Note: the PDK is modified. The flow below ran on IHP SG13G2 with a modified .lib file, in which the cells' delays, pin capacitances and power were randomly rescaled. The results are therefore not those of the original IHP SG13G2. The other PDK files (.lef, .gds, wire RC) are unchanged.

[config.mk]
export PLATFORM = ihp-sg13g2
export DESIGN_NAME = dmem_arbiter
export DESIGN_NICKNAME = d
export VERILOG_FILES = /design/src/rtl/dmem_arbiter.sv
export SDC_FILE = /design/constraint.sdc
export NUM_CORES = 1
export LEC_CHECK = 0
export BUFFER_PORTS_ARGS = -buffer_cell sg13g2_buf_2
export CELL_PAD_IN_SITES_DETAIL_PLACEMENT = 1
export CELL_PAD_IN_SITES_GLOBAL_PLACEMENT = 1
export CORE_MARGIN = 20
export CORE_UTILIZATION = 29
export DETAILED_ROUTE_END_ITERATION = 10
export LIB_FILES = /design/modified/sg13g2_stdcell_typ_1p20V_25C.lib
export PLACE_DENSITY = 0.81
export SYNTH_ARGS = -nofsm -noshare
export SYNTH_HDL_FRONTEND = slang
export SYNTH_SLANG_ARGS = --single-unit
[constraint.sdc]
create_clock -name clk -period 0.8 [get_ports clk]
set_input_delay 0.12 -clock clk [delete_from_list [all_inputs] [get_ports clk]]
set_output_delay 0.12 -clock clk [all_outputs]
set_load 0.05 [all_outputs]
[src/rtl/dmem_arbiter.sv]
// dmem_arbiter: two-master round-robin arbiter for the shared data memory, with bounded lock bursts.
module dmem_arbiter #(
  parameter int ADDR_W   = 32,
  parameter int DATA_W   = 32,
  parameter int MAX_HOLD = 4
) (
  input  logic              clk,
  input  logic              rst_n,
  input  logic              m0_req,
  input  logic              m0_wr,
  input  logic              m0_lock,
  input  logic [ADDR_W-1:0] m0_addr,
  input  logic [DATA_W-1:0] m0_wdata,
  output logic              m0_ack,
  output logic [DATA_W-1:0] m0_rdata,
  input  logic              m1_req,
  input  logic              m1_wr,
  input  logic              m1_lock,
  input  logic [ADDR_W-1:0] m1_addr,
  input  logic [DATA_W-1:0] m1_wdata,
  output logic              m1_ack,
  output logic [DATA_W-1:0] m1_rdata,
  output logic [ADDR_W-1:0] data_addr,
  output logic              data_wr,
  output logic [DATA_W-1:0] data_in,
  input  logic [DATA_W-1:0] data_out
);
  typedef enum logic [1:0] {IDLE, ACCESS, RESP} state_t;
  localparam logic [3:0] MAX_H = 4'(MAX_HOLD);
  state_t state_q, state_d;
  logic owner_q, owner_d, last_q, last_d, lock_q, lock_d, regrant, access;
  logic [3:0] hold_q, hold_d;
  logic [1:0] ack_q, ack_d, req, wr, lock;
  logic [DATA_W-1:0] rdata0_q, rdata0_d, rdata1_q, rdata1_d;
  assign req      = {m1_req, m0_req};
  assign wr       = {m1_wr, m0_wr};
  assign lock     = {m1_lock, m0_lock};
  assign access   = state_q == ACCESS;
  assign data_wr   = access & wr[owner_q];
  assign data_addr = access ? (owner_q ? m1_addr : m0_addr) : '0;
  assign data_in   = access ? (owner_q ? m1_wdata : m0_wdata) : '0;
  assign m0_ack   = ack_q[0];
  assign m1_ack   = ack_q[1];
  assign m0_rdata = rdata0_q;
  assign m1_rdata = rdata1_q;
  // hold_q counts locked re-grants taken since the run's first grant
  assign regrant = lock_q && req[last_q] && hold_q < MAX_H;
  always_comb begin
    state_d  = state_q;
    owner_d  = owner_q;
    last_d   = last_q;
    lock_d   = lock_q;
    hold_d   = hold_q;
    ack_d    = 2'b00;
    rdata0_d = rdata0_q;
    rdata1_d = rdata1_q;
    case (state_q)
      IDLE: if (|req) begin
        state_d = ACCESS;
        owner_d = regrant ? last_q : (&req ? ~last_q : req[1]);
        hold_d  = regrant ? hold_q + 4'd1 : 4'd0;
      end
      ACCESS: begin
        state_d  = RESP;
        ack_d    = owner_q ? 2'b10 : 2'b01;
        last_d   = owner_q;
        rdata0_d = (!owner_q && !m0_wr) ? data_out : rdata0_q;
        rdata1_d = (owner_q && !m1_wr) ? data_out : rdata1_q;
      end
      RESP: begin
        state_d = IDLE;
        lock_d  = lock[owner_q];
        hold_d  = (lock[owner_q] && req[!owner_q]) ? hold_q : 4'd0;
      end
      default: state_d = IDLE;
    endcase
  end
  always_ff @(posedge clk or negedge rst_n) begin
    if (!rst_n) begin
      state_q  <= IDLE;
      owner_q  <= 1'b0;
      last_q   <= 1'b1;
      lock_q   <= 1'b0;
      hold_q   <= 4'd0;
      ack_q    <= 2'b00;
      rdata0_q <= '0;
      rdata1_q <= '0;
    end else begin
      state_q  <= state_d;
      owner_q  <= owner_d;
      last_q   <= last_d;
      lock_q   <= lock_d;
      hold_q   <= hold_d;
      ack_q    <= ack_d;
      rdata0_q <= rdata0_d;
      rdata1_q <= rdata1_d;
    end
  end
endmodule

[ihp-sg13g2_excerpts/config.mk]
# Excerpt of ihp-sg13g2/config.mk
# A value set with ?= is a default, which the design's own settings replace.
export DONT_USE_CELLS += \
sg13g2_lgcp_1 \
sg13g2_sighold \
sg13g2_slgcp_1 \
sg13g2_dfrbp_2
export CORE_MARGIN ?= 17.5
export PLACE_DENSITY ?= 0.65
export MIN_ROUTING_LAYER    ?= Metal2
export MAX_ROUTING_LAYER    ?= Metal5
[ihp-sg13g2_excerpts/tech.lef]
# Excerpt of ihp-sg13g2/lef/sg13g2_tech.lef
LAYER Metal1
  TYPE ROUTING ;
  DIRECTION HORIZONTAL ;
  PITCH 0.42 ;
  WIDTH 0.16 ;
END Metal1
LAYER Metal2
  TYPE ROUTING ;
  DIRECTION VERTICAL ;
  PITCH 0.48 ;
  WIDTH 0.20 ;
END Metal2
LAYER Metal3
  TYPE ROUTING ;
  DIRECTION HORIZONTAL ;
  PITCH 0.42 ;
  WIDTH 0.20 ;
END Metal3
LAYER Metal4
  TYPE ROUTING ;
  DIRECTION VERTICAL ;
  PITCH 0.48 ;
  WIDTH 0.20 ;
END Metal4
LAYER Metal5
  TYPE ROUTING ;
  DIRECTION HORIZONTAL ;
  PITCH 0.42 ;
  WIDTH 0.20 ;
END Metal5
# Excerpt of ihp-sg13g2/lef/sg13g2_stdcell.lef
SITE CoreSite
  CLASS CORE ;
  SIZE 0.48 BY 3.78 ;
END CoreSite
[ihp-sg13g2_excerpts/setRC.tcl]
# Excerpt of ihp-sg13g2/setRC.tcl
# kohm/um and pF/um, for estimates until the routed wires are extracted.
set_layer_rc -layer Metal2 -resistance 2.53519E-03 -capacitance 1.69121E-04
set_layer_rc -layer Metal3 -resistance 1.54329E-03 -capacitance 1.82832E-04
set_layer_rc -layer Metal4 -resistance 6.31424E-04 -capacitance 1.66454E-04
set_layer_rc -layer Metal5 -resistance 6.84051E-04 -capacitance 8.57431E-05
set_wire_rc -signal -resistance 2.07259E-03 -capacitance 1.73072E-04
set_wire_rc -clock -resistance 2.48603E-03 -capacitance 1.44812E-04
[ihp-sg13g2_excerpts/modified/cells.lib]
/* Modified .lib (not the original IHP SG13G2 values) */
/* Excerpt of the modified library that the flow read. It holds, for a selection of cell families,
   the type with the most total area after synthesis. It also covers part of the worst setup path
   after synthesis. Delay tables are given for some arcs of that path, cut to the rows and columns
   near its slews and loads. Further tables are examples, with their first few index points only.
   Everything else is left out. */
/* /design/modified/sg13g2_stdcell_typ_1p20V_25C.lib (modified) */
library (sg13g2_stdcell_typ_1p20V_25C) {
  delay_model : table_lookup;
  capacitive_load_unit (1,pf);
  leakage_power_unit : "1pW";
  time_unit : "1ns";
  voltage_unit : "1V";
  input_threshold_pct_fall : 50;
  input_threshold_pct_rise : 50;
  nom_voltage : 1.2;
  output_threshold_pct_fall : 50;
  output_threshold_pct_rise : 50;
  slew_lower_threshold_pct_fall : 20;
  slew_lower_threshold_pct_rise : 20;
  slew_upper_threshold_pct_fall : 80;
  slew_upper_threshold_pct_rise : 80;
  power_lut_template (POWER_7x7ds1) {
    variable_1 : input_transition_time;
    variable_2 : total_output_net_capacitance;
  }
  lu_table_template (TIMING_DELAY_7x7ds1) {
    variable_1 : input_net_transition;
    variable_2 : total_output_net_capacitance;
  }
  power_lut_template (passive_POWER_7x1ds1) {
    variable_1 : input_transition_time;
  }
  cell (sg13g2_a21oi_1) {
    area : 9.072;
    cell_leakage_power : 199.19;
    pin (Y) {
      direction : "output";
      function : "!((A1*A2)+B1)";
      timing () {
        related_pin : "A1";
        timing_sense : negative_unate;
        timing_type : combinational;
        cell_rise (TIMING_DELAY_7x7ds1) {
          index_1 ("0.0186, 0.0966");
          index_2 ("0.039, 0.0648");
          values ( \
            "0.198865, 0.309057", \
            "0.223198, 0.333572" \
          );
        }
      }
      internal_power () {
        related_pin : "B1";
        rise_power (POWER_7x7ds1) {
          index_1 ("0.0186, 0.0966, 0.174");
          index_2 ("0.001, 0.0234");
          values ( \
            "0.00149925, 0.00179838", \
            "0.00145951, 0.00163201", \
            "0.00156246, 0.00158083" \
          );
        }
      }
    }
    pin (A1) {
      direction : "input";
      capacitance : 0.00364684;
    }
    pin (A2) {
      direction : "input";
      capacitance : 0.00368988;
    }
    pin (B1) {
      direction : "input";
      capacitance : 0.00348273;
    }
  }
  cell (sg13g2_and2_1) {
    area : 9.072;
    cell_leakage_power : 114.216;
    pin (X) {
      direction : "output";
      function : "(A*B)";
      timing () {
        related_pin : "A";
        timing_sense : positive_unate;
        timing_type : combinational;
        cell_rise (TIMING_DELAY_7x7ds1) {
          index_1 ("0.0186, 0.0966");
          index_2 ("0.001, 0.0234");
          values ( \
            "0.0483972, 0.0986099", \
            "0.0718957, 0.122819" \
          );
        }
      }
    }
    pin (A) {
      direction : "input";
      capacitance : 0.00223745;
    }
    pin (B) {
      direction : "input";
      capacitance : 0.00223179;
    }
  }
  cell (sg13g2_buf_1) {
    area : 7.2576;
    cell_leakage_power : 126.865;
    pin (X) {
      direction : "output";
      function : "A";
      timing () {
        related_pin : "A";
        timing_sense : positive_unate;
        timing_type : combinational;
        cell_rise (TIMING_DELAY_7x7ds1) {
          index_1 ("0.0186, 0.0966, 0.174");
          index_2 ("0.0234, 0.039");
          values ( \
            "0.104937, 0.144591", \
            "0.135797, 0.175516", \
            "0.155409, 0.195052" \
          );
        }
      }
    }
    pin (A) {
      direction : "input";
      capacitance : 0.00205968;
    }
  }
  cell (sg13g2_buf_2) {
    area : 9.072;
    pin (X) {
      direction : "output";
      function : "A";
      timing () {
        related_pin : "A";
        timing_sense : positive_unate;
        timing_type : combinational;
        cell_rise (TIMING_DELAY_7x7ds1) {
          index_1 ("0.0186, 0.0966, 0.174");
          index_2 ("0.001, 0.0468, 0.078");
          values ( \
            "0.0510222, 0.114844, 0.15467", \
            "0.0850926, 0.149898, 0.18968", \
            "0.107137, 0.17329, 0.213134" \
          );
        }
      }
    }
    pin (A) {
      direction : "input";
      capacitance : 0.00238353;
    }
  }
  cell (sg13g2_dfrbpq_1) {
    area : 48.9888;
    cell_leakage_power : 709.617;
    pin (Q) {
      direction : "output";
      function : "IQ";
      timing () {
        related_pin : "CLK";
        timing_sense : non_unate;
        timing_type : rising_edge;
        cell_rise (TIMING_DELAY_7x7ds1) {
          index_1 ("0.0186, 0.0966");
          index_2 ("0.001, 0.0234, 0.039");
          values ( \
            "0.114108, 0.161736, 0.193357", \
            "0.141535, 0.189582, 0.221288" \
          );
        }
      }
    }
    pin (CLK) {
      direction : "input";
      capacitance : 0.0034344;
      internal_power () {
        rise_power (passive_POWER_7x1ds1) {
          index_1 ("0.0186, 0.0966");
          values ( \
            "0.00950025, 0.00916803" \
          );
        }
      }
    }
    pin (D) {
      direction : "input";
      capacitance : 0.00176033;
    }
    pin (RESET_B) {
      direction : "input";
      capacitance : 0.00630746;
    }
    ff (IQ,IQN) {
      clear : "RESET_B'";
      clocked_on : "CLK";
      next_state : "D";
    }
  }
  cell (sg13g2_inv_2) {
    area : 7.2576;
    cell_leakage_power : 180.117;
    pin (Y) {
      direction : "output";
      function : "!(A)";
      timing () {
        related_pin : "A";
        timing_sense : negative_unate;
        timing_type : combinational;
        cell_rise (TIMING_DELAY_7x7ds1) {
          index_1 ("0.0186, 0.0966, 0.174");
          index_2 ("0.001, 0.0468, 0.078");
          values ( \
            "0.0173453, 0.081773, 0.123723", \
            "0.0326536, 0.122915, 0.166546", \
            "0.0400867, 0.155302, 0.204169" \
          );
        }
      }
    }
    pin (A) {
      direction : "input";
      capacitance : 0.00590188;
    }
  }
  cell (sg13g2_mux2_1) {
    area : 18.144;
    cell_leakage_power : 322.704;
    pin (X) {
      direction : "output";
      function : "(!S*A0)+(S*A1)";
      timing () {
        related_pin : "A0";
        timing_sense : positive_unate;
        timing_type : combinational;
        cell_rise (TIMING_DELAY_7x7ds1) {
          index_1 ("0.0186, 0.0966");
          index_2 ("0.001, 0.0234");
          values ( \
            "0.0723191, 0.136964", \
            "0.104828, 0.169777" \
          );
        }
      }
      internal_power () {
        related_pin : "S";
        rise_power (POWER_7x7ds1) {
          index_1 ("0.0186, 0.0966, 0.174");
          index_2 ("0.001, 0.0234, 0.039");
          values ( \
            "0.00508299, 0.00529613, 0.00531153", \
            "0.00503184, 0.00523417, 0.00526687", \
            "0.00501437, 0.00517705, 0.00521154" \
          );
        }
      }
    }
    pin (A0) {
      direction : "input";
      capacitance : 0.00342008;
    }
    pin (A1) {
      direction : "input";
      capacitance : 0.00354807;
    }
    pin (S) {
      direction : "input";
      capacitance : 0.00621188;
    }
  }
  cell (sg13g2_nand2_1) {
    area : 7.2576;
    pin (Y) {
      direction : "output";
      function : "!(A*B)";
      timing () {
        related_pin : "A";
        timing_sense : negative_unate;
        timing_type : combinational;
        cell_fall (TIMING_DELAY_7x7ds1) {
          index_1 ("0.0966, 0.174");
          index_2 ("0.001, 0.0234, 0.039");
          values ( \
            "0.0550484, 0.172223, 0.239384", \
            "0.0684036, 0.209246, 0.280998" \
          );
        }
      }
    }
    pin (A) {
      direction : "input";
      capacitance : 0.00380943;
    }
    pin (B) {
      direction : "input";
      capacitance : 0.00393112;
    }
  }
  cell (sg13g2_nand2b_1) {
    area : 9.072;
    cell_leakage_power : 158.2;
    pin (Y) {
      direction : "output";
      function : "!(!A_N*B)";
    }
    pin (A_N) {
      direction : "input";
      capacitance : 0.00295968;
    }
    pin (B) {
      direction : "input";
      capacitance : 0.00399349;
    }
  }
  cell (sg13g2_nor2b_1) {
    area : 9.072;
    cell_leakage_power : 226.649;
    pin (Y) {
      direction : "output";
      function : "!(A+!B_N)";
      timing () {
        related_pin : "A";
        timing_sense : negative_unate;
        timing_type : combinational;
        cell_rise (TIMING_DELAY_7x7ds1) {
          index_1 ("0.0186, 0.0966, 0.174");
          index_2 ("0.001, 0.0234");
          values ( \
            "0.0363817, 0.173131", \
            "0.0600017, 0.209461", \
            "0.0727348, 0.243906" \
          );
        }
      }
    }
    pin (A) {
      direction : "input";
      capacitance : 0.00382976;
    }
    pin (B_N) {
      direction : "input";
      capacitance : 0.00296837;
    }
  }
  cell (sg13g2_o21ai_1) {
    area : 9.072;
    cell_leakage_power : 225.419;
    pin (Y) {
      direction : "output";
      function : "!((A1+A2)*B1)";
      timing () {
        related_pin : "A1";
        timing_sense : negative_unate;
        timing_type : combinational;
        cell_rise (TIMING_DELAY_7x7ds1) {
          index_1 ("0.0186, 0.0966, 0.174");
          index_2 ("0.001, 0.0234, 0.039");
          values ( \
            "0.0695152, 0.232572, 0.344223", \
            "0.0991622, 0.266273, 0.378219", \
            "0.118439, 0.295116, 0.407471" \
          );
        }
      }
    }
    pin (A1) {
      direction : "input";
      capacitance : 0.00313554;
    }
    pin (A2) {
      direction : "input";
      capacitance : 0.00310676;
    }
    pin (B1) {
      direction : "input";
      capacitance : 0.00298496;
    }
  }
  cell (sg13g2_or2_1) {
    area : 9.072;
    cell_leakage_power : 118.342;
    pin (X) {
      direction : "output";
      function : "(A+B)";
      timing () {
        related_pin : "A";
        timing_sense : positive_unate;
        timing_type : combinational;
        cell_rise (TIMING_DELAY_7x7ds1) {
          index_1 ("0.0186, 0.0966, 0.174");
          index_2 ("0.001, 0.0234");
          values ( \
            "0.040584, 0.0880855", \
            "0.0673419, 0.11522", \
            "0.0845978, 0.133102" \
          );
        }
      }
    }
    pin (A) {
      direction : "input";
      capacitance : 0.00301187;
    }
    pin (B) {
      direction : "input";
      capacitance : 0.00280249;
    }
  }
  cell (sg13g2_xnor2_1) {
    area : 14.5152;
    cell_leakage_power : 292.15;
    pin (Y) {
      direction : "output";
      function : "!(A^B)";
      timing () {
        related_pin : "A";
        timing_sense : non_unate;
        timing_type : combinational;
        cell_rise (TIMING_DELAY_7x7ds1) {
          index_1 ("0.0186, 0.0966");
          index_2 ("0.001, 0.0234");
          values ( \
            "0.0429729, 0.147268", \
            "0.0647309, 0.172681" \
          );
        }
      }
    }
    pin (A) {
      direction : "input";
      capacitance : 0.00500339;
    }
    pin (B) {
      direction : "input";
      capacitance : 0.0045286;
    }
  }
}
# results with the modified .lib
Word level (Yosys, flattened, before mapping):

Index checks and enable logic that the tools add are counted.

* register bits after elaboration: 75
* bits in latches: 0
* RAM bits: 0
* bits in read-only memories: 0
* input bits: 168
* output and inout port bits: 131
* word-level logic and storage cells: 57
* memories kept: 0

* $add $sub $neg: 1
* multiply operators: 0
* divide/modulo/power cells: 0
* magnitude comparators: 4
* equal/unequal tests: 4
* shift-type cells: 0
* muxes and demuxes: 22
* bitwise logic cells: 2
* reductions and logical operators: 16

Operator list (number)
* $mux 32: 4
* $mux 4: 3
* $mux 1: 10
* $pmux 4 s2: 1
* $reduce_and 2->1: 4
* $lt 1x2->1 const B: 3
* $mux 2: 3
* $logic_and 1x1->1: 5
* $add 4x1->4 const B: 1
* $lt 4x3->1 const B: 1
* $ne 2x2->1 const B: 2
* $pmux 2 s2: 1
* $logic_not 1->1: 3
* $reduce_and 3->1: 1
* $eq 2x1->1 const B: 1
* $eq 2x2->1 const B: 1
* $logic_not 2->1: 1
* $reduce_bool 2->1: 1
* $reduce_or 2->1: 1
* $and 1x1->1: 1
* $not 1->1: 1

Logic depth before layout (Yosys ltp):

* depth after elaboration: 7
* gate-level depth with buffers: 8
* gate-level depth less buffers: 6

Worst setup path before layout:

Ideal clock, no wire load.

* kind: reg2out
* start point: register owner_q
* end point: output data_addr[10]
* data arrival time: 0.850 ns
* required time: 0.680 ns
* path slack: -0.170 ns
* stages on the path, launching flop included: 6
* buffers on the path: 3
* cells stage by stage: dfrbpq_1 buf_2 buf_1 buf_1 nand2_1 a21oi_1

* longest elaborated chain between the ends: 2

Ends and longest elaborated chain
* start: declaration: RTL line 31 `logic owner_q, owner_d, last_q, last_d, lock_q, lock_d, regrant, access;`
* start signal: assignment: RTL line 90 `owner_q <= owner_d;`
* $mux 32 (2 in series): RTL line 40 `assign data_addr = access ? (owner_q ? m1_addr : m0_addr) : '0;`
* end: declaration: RTL line 23 `output logic [ADDR_W-1:0] data_addr,`

Every way passes these cells.

Final worst setup path:

* start point: register state_q[1]
* end point: register rdata1_q[20], in the netlist m1_rdata[20]

* longest elaborated chain between the ends: 2

Ends and longest elaborated chain
* start: declaration: RTL line 30 `state_t state_q, state_d;`
* start signal: assignment: RTL line 89 `state_q <= state_d;`
* $eq 2x1->1: RTL line 57 `case (state_q)`
* $reduce_and 2->1 (no line)
* end signal: assignment: RTL line 96 `rdata1_q <= rdata1_d;`
* end: declaration: RTL line 34 `logic [DATA_W-1:0] rdata0_q, rdata0_d, rdata1_q, rdata1_d;`

Every way passes these cells.
A chain may end at the register's enable or synchronous reset.

Cells and area after synthesis, for the excerpt's cell types:

Instances and area
* dfrbpq_1: number 74, area 3625.2 µm²
* mux2_1: number 67, area 1215.6 µm²
* a21oi_1: number 71, area 644.1 µm²
* nand2b_1: number 66, area 598.8 µm²
* nand2_1: number 71, area 515.3 µm²
* buf_1: number 21, area 152.4 µm²
* nor2b_1: number 5, area 45.4 µm²
* and2_1: number 4, area 36.3 µm²
* buf_2: number 2, area 18.1 µm²
* o21ai_1: number 2, area 18.1 µm²
* inv_2: number 2, area 14.5 µm²
* xnor2_1: number 1, area 14.5 µm²
* or2_1: number 1, area 9.1 µm²
* types not in the excerpt (11): number 22, area 288.5 µm²
* all cells: number 409, area 7195.9 µm²

Slew, load and delay along the worst setup path after synthesis:

Ideal clock, no wire load.

* kind: reg2out
* clock arrival at the launching flip-flop: 0.0000 ns

Arcs
* dfrbpq_1: timing arc CLK -> Q, edges rise -> rise, input transition 0.0000 ns, load capacitance 0.0086 pF, arc delay 0.1236 ns
* buf_2: timing arc A -> X, edges rise -> rise, input transition 0.0337 ns, load capacitance 0.0229 pF, arc delay 0.0882 ns
* buf_1: timing arc A -> X, edges rise -> rise, input transition 0.0527 ns, load capacitance 0.0254 pF, arc delay 0.1236 ns
* buf_1: timing arc A -> X, edges rise -> rise, input transition 0.1020 ns, load capacitance 0.0386 pF, arc delay 0.1760 ns
* nand2_1: timing arc A -> Y, edges rise -> fall, input transition 0.1505 ns, load capacitance 0.0037 pF, arc delay 0.0803 ns
* a21oi_1: timing arc A1 -> Y, edges fall -> rise, input transition 0.0590 ns, load capacitance 0.0500 pF, arc delay 0.2585 ns

* data arrival time: 0.8502 ns
* required time: 0.6800 ns
* path slack: -0.1702 ns

# results with the modified .lib
==> results.toml <==
[status]
status = "complete, but fails checks"
failed_checks = "fanout limit, setup timing"

[clock_network]
tritoncts = "built"
cts_buffers = 17
clk_pin_slew_ns = 0.03
root_buffer = "buf_8"
clock_sinks = 74
clk_latency_ns = 0.25
htreeDepth = 4
clockBufferDepth = 2

[floorplan]
core_area_um2 = 23700
chipHeight_um = 198
num_tap_cells = 0
ios = 299
rows = 40
initial_core_util_pct = 30.3
fp.dieW_um = 198
die_area_um2 = 39000

[sta]
setup_ws_ns = -0.272
drv_fanout = 1
rsz0062_at_grt = "yes"
finClkSkew_ns = 0.00681
timing.final.crit_share_pct = 134
max_freq_ghz = 0.933
final_max_slew_viol_count = 0
hold_viol_final = 0
worst_pin_slew_ns = 0.220
finalSetupViolations = 134
slew_headroom_pct = 91.2
min_period_ns = 1.07

[critical_path]
cp.arrival_ns = 1.23
critPathBufInv = 6
cp_max_fo = 6
critPathKind = "flip-flop to flip-flop"
critPathCaptureType = "flip-flop"
slowest_stage = "nor2b_2"
path_cells = "inv_4, nand2_2, buf_2, buf_8, inv_4, and2_1, nor2b_2, buf_8, buf_16, mux2_1"
critical_path.max_stage_delay_ns = 0.16
critical_path.top_delay_family = "buffers and inverters"
crit_required_ns = 0.96
start_kind = "flip-flop"

[global_routing]
first_global_vias = 4948
grtUsageTotal_pct = 10.4
grt_pass1_wl_um = 44000
antenna_found_initial = 0
grt_max_degree = 17
grt_remaining_overflow = 0

[routing]
wl_um = 34300
ant_nets = 0
dr.pass1.iters = 4
avgRoutedWirePerCell_um = 42.2
post-route-drc-count = 0
drt-initial-drc-count = 302
vias = 4693
vias_per_cell = 5.77

[yosys]
ys_ff_latch = 74
synth_nets = 577
yosys_warnings = 1
yosysUniqueCellTypes = 24
syn_area_um2 = 7200
synth_area_per_cell_um2 = 17.6
ys_seq_area_share_pct = 50.4
netlist_instances = 409

[place]
place_congestion = 0.679
placed_cells = 756
postPlaceCellArea_um2 = 10900
port_buffers = 298
dp_hpwl_um = 23000

[final_layout]
n_fill_cell = 1426
drive_gt1_share_pct = 63.8
design_area_um2 = 14500
fin_nets = 977
layout.cells.non_filler = 813
antenna_cells = 0
areaGrowthSynthToFinish_pct = 102

[power_and_ir_drop]
powerDensity_nw_per_um2 = 1830
p_leak_nw = 1060
vdd_drop_max_mv = 21.0

[worst_hold_path]
min_path_type = "primary input to flip-flop"

[job]
maxCapViolCount = 0
==> metrics by stage <==
stage / power [mW] / setup slack (ns) / utilization [%] / hold slack, ns / setup TNS, ns
5_1_grt: 27.7 / -0.329 / 61.3 / 0.0241 / -32.33
3_5_place_dp: 18.9 / -0.234 / 45.9 / 0.225 / -11.08
2_1_floorplan: 15.2 / -0.0723 / - / 0.191 / -3.65
6_report: 26.6 / -0.272 / 61.3 / 0.0459 / -26.22
4_1_cts: 24.8 / -0.234 / 57.0 / 0.0345 / -21.92
3_3_place_gp: 18.5 / -0.134 / 45.9 / 0.223 / -8.88
==> timing repair <==
item                       4_1_cts  5_1_grt
pin swaps                       23       22
setup buffers                   19       23
resized for setup              210       93
hold buffers                     0        0
setup endpoints to repair      130      132
==> cell usage after synthesis, drive strengths merged <==
cell | number | area share, %
a21o | 1 | 0.18
a21oi | 71 | 9.0
a221oi | 1 | 0.20
a22oi | 1 | 0.15
and2 | 4 | 0.50
and4 | 2 | 0.40
buf | 31 | 4.5
dfrbpq | 74 | 50
inv | 4 | 0.35
mux2 | 67 | 17
nand2 | 72 | 7.3
nand2b | 66 | 8.3
nand3 | 1 | 0.13
nor2 | 4 | 0.40
nor2b | 5 | 0.63
nor3 | 1 | 0.13
o21ai | 2 | 0.25
or2 | 1 | 0.13
xnor2 | 1 | 0.20
==> cells by family after synthesis <==
group / after synthesis / share of synthesized area [%]
compound gates: 76 / 9.73
xor+xnor: 1 / 0.202
buf+inv: 35 / 4.84
flops: 74 / 50.4
mux: 67 / 16.9
simple gates: 156 / 18.0
==> state kept, by name, indices dropped and copies added, names as in the netlist <==
signal    count
m0_rdata     32
state_q       2
ack_q         2
lock_q        1
hold_q        3
owner_q       1
m1_rdata     32
last_q        1
==> cell type report <==
class | count | area [µm²] | area share, %
timing repair buffer | 412 | 6280 | 43.2
inverter | 4 | 32.7 | 0.224
multi-input combinational | 300 | 3770 | 25.9
sequential | 74 | 3630 | 24.9
clock buffer | 23 | 836 | 5.75
==> power breakdown <==
part / total, mW / switching (mW) / internal, mW
combinational: 16.0 / 9.87 / 6.08
clock: 3.37 / 1.33 / 2.04
sequential: 7.29 / 0.834 / 6.45
==> metal layers <==
metal	GRT usage (%)	vias up	wire [µm]
Metal2	23.3	2285	16900
Metal3	18.5	147	16500
Metal1	-	2247	-
Metal5	0	-	170
Metal4	0.102	14	734
==> worst paths after layout <==
kind                              start      endpoint  slack (ns)  cells past startpoint
setup / recovery             state_q[1]  m1_rdata[20]       -0.27                     10
hold / removal             data_out[28]  m1_rdata[28]        0.05                      2
setup reg to reg             state_q[1]  m1_rdata[20]       -0.27                     10
hold reg to reg                  lock_q        lock_q        0.23                      2
max in group asynchronous         rst_n  m0_rdata[19]        0.42                      3
min in group asynchronous         rst_n      ack_q[1]        0.08                      1
==> placed cells by master, fill, tap and decap left out, types with 2 or more instances in the layout <==
cell type,Yosys,routed
buf_8,4,100
nor2b_2,0,2
nor2_1,4,4
nand2b_2,0,13
dfrbpq_1,74,72
inv_4,0,2
inv_1,2,2
nor2b_1,5,3
buf_4,4,13
buf_1,21,32
and2_1,4,4
mux2_1,67,67
buf_16,0,47
buf_2,2,243
nand2_2,1,30
nand2_1,71,42
o21ai_1,2,2
a21oi_2,0,66
a21oi_1,71,5
and4_1,2,2
nand2b_1,66,53
dfrbpq_2,0,2
Power figures use the tool's default switching activity.
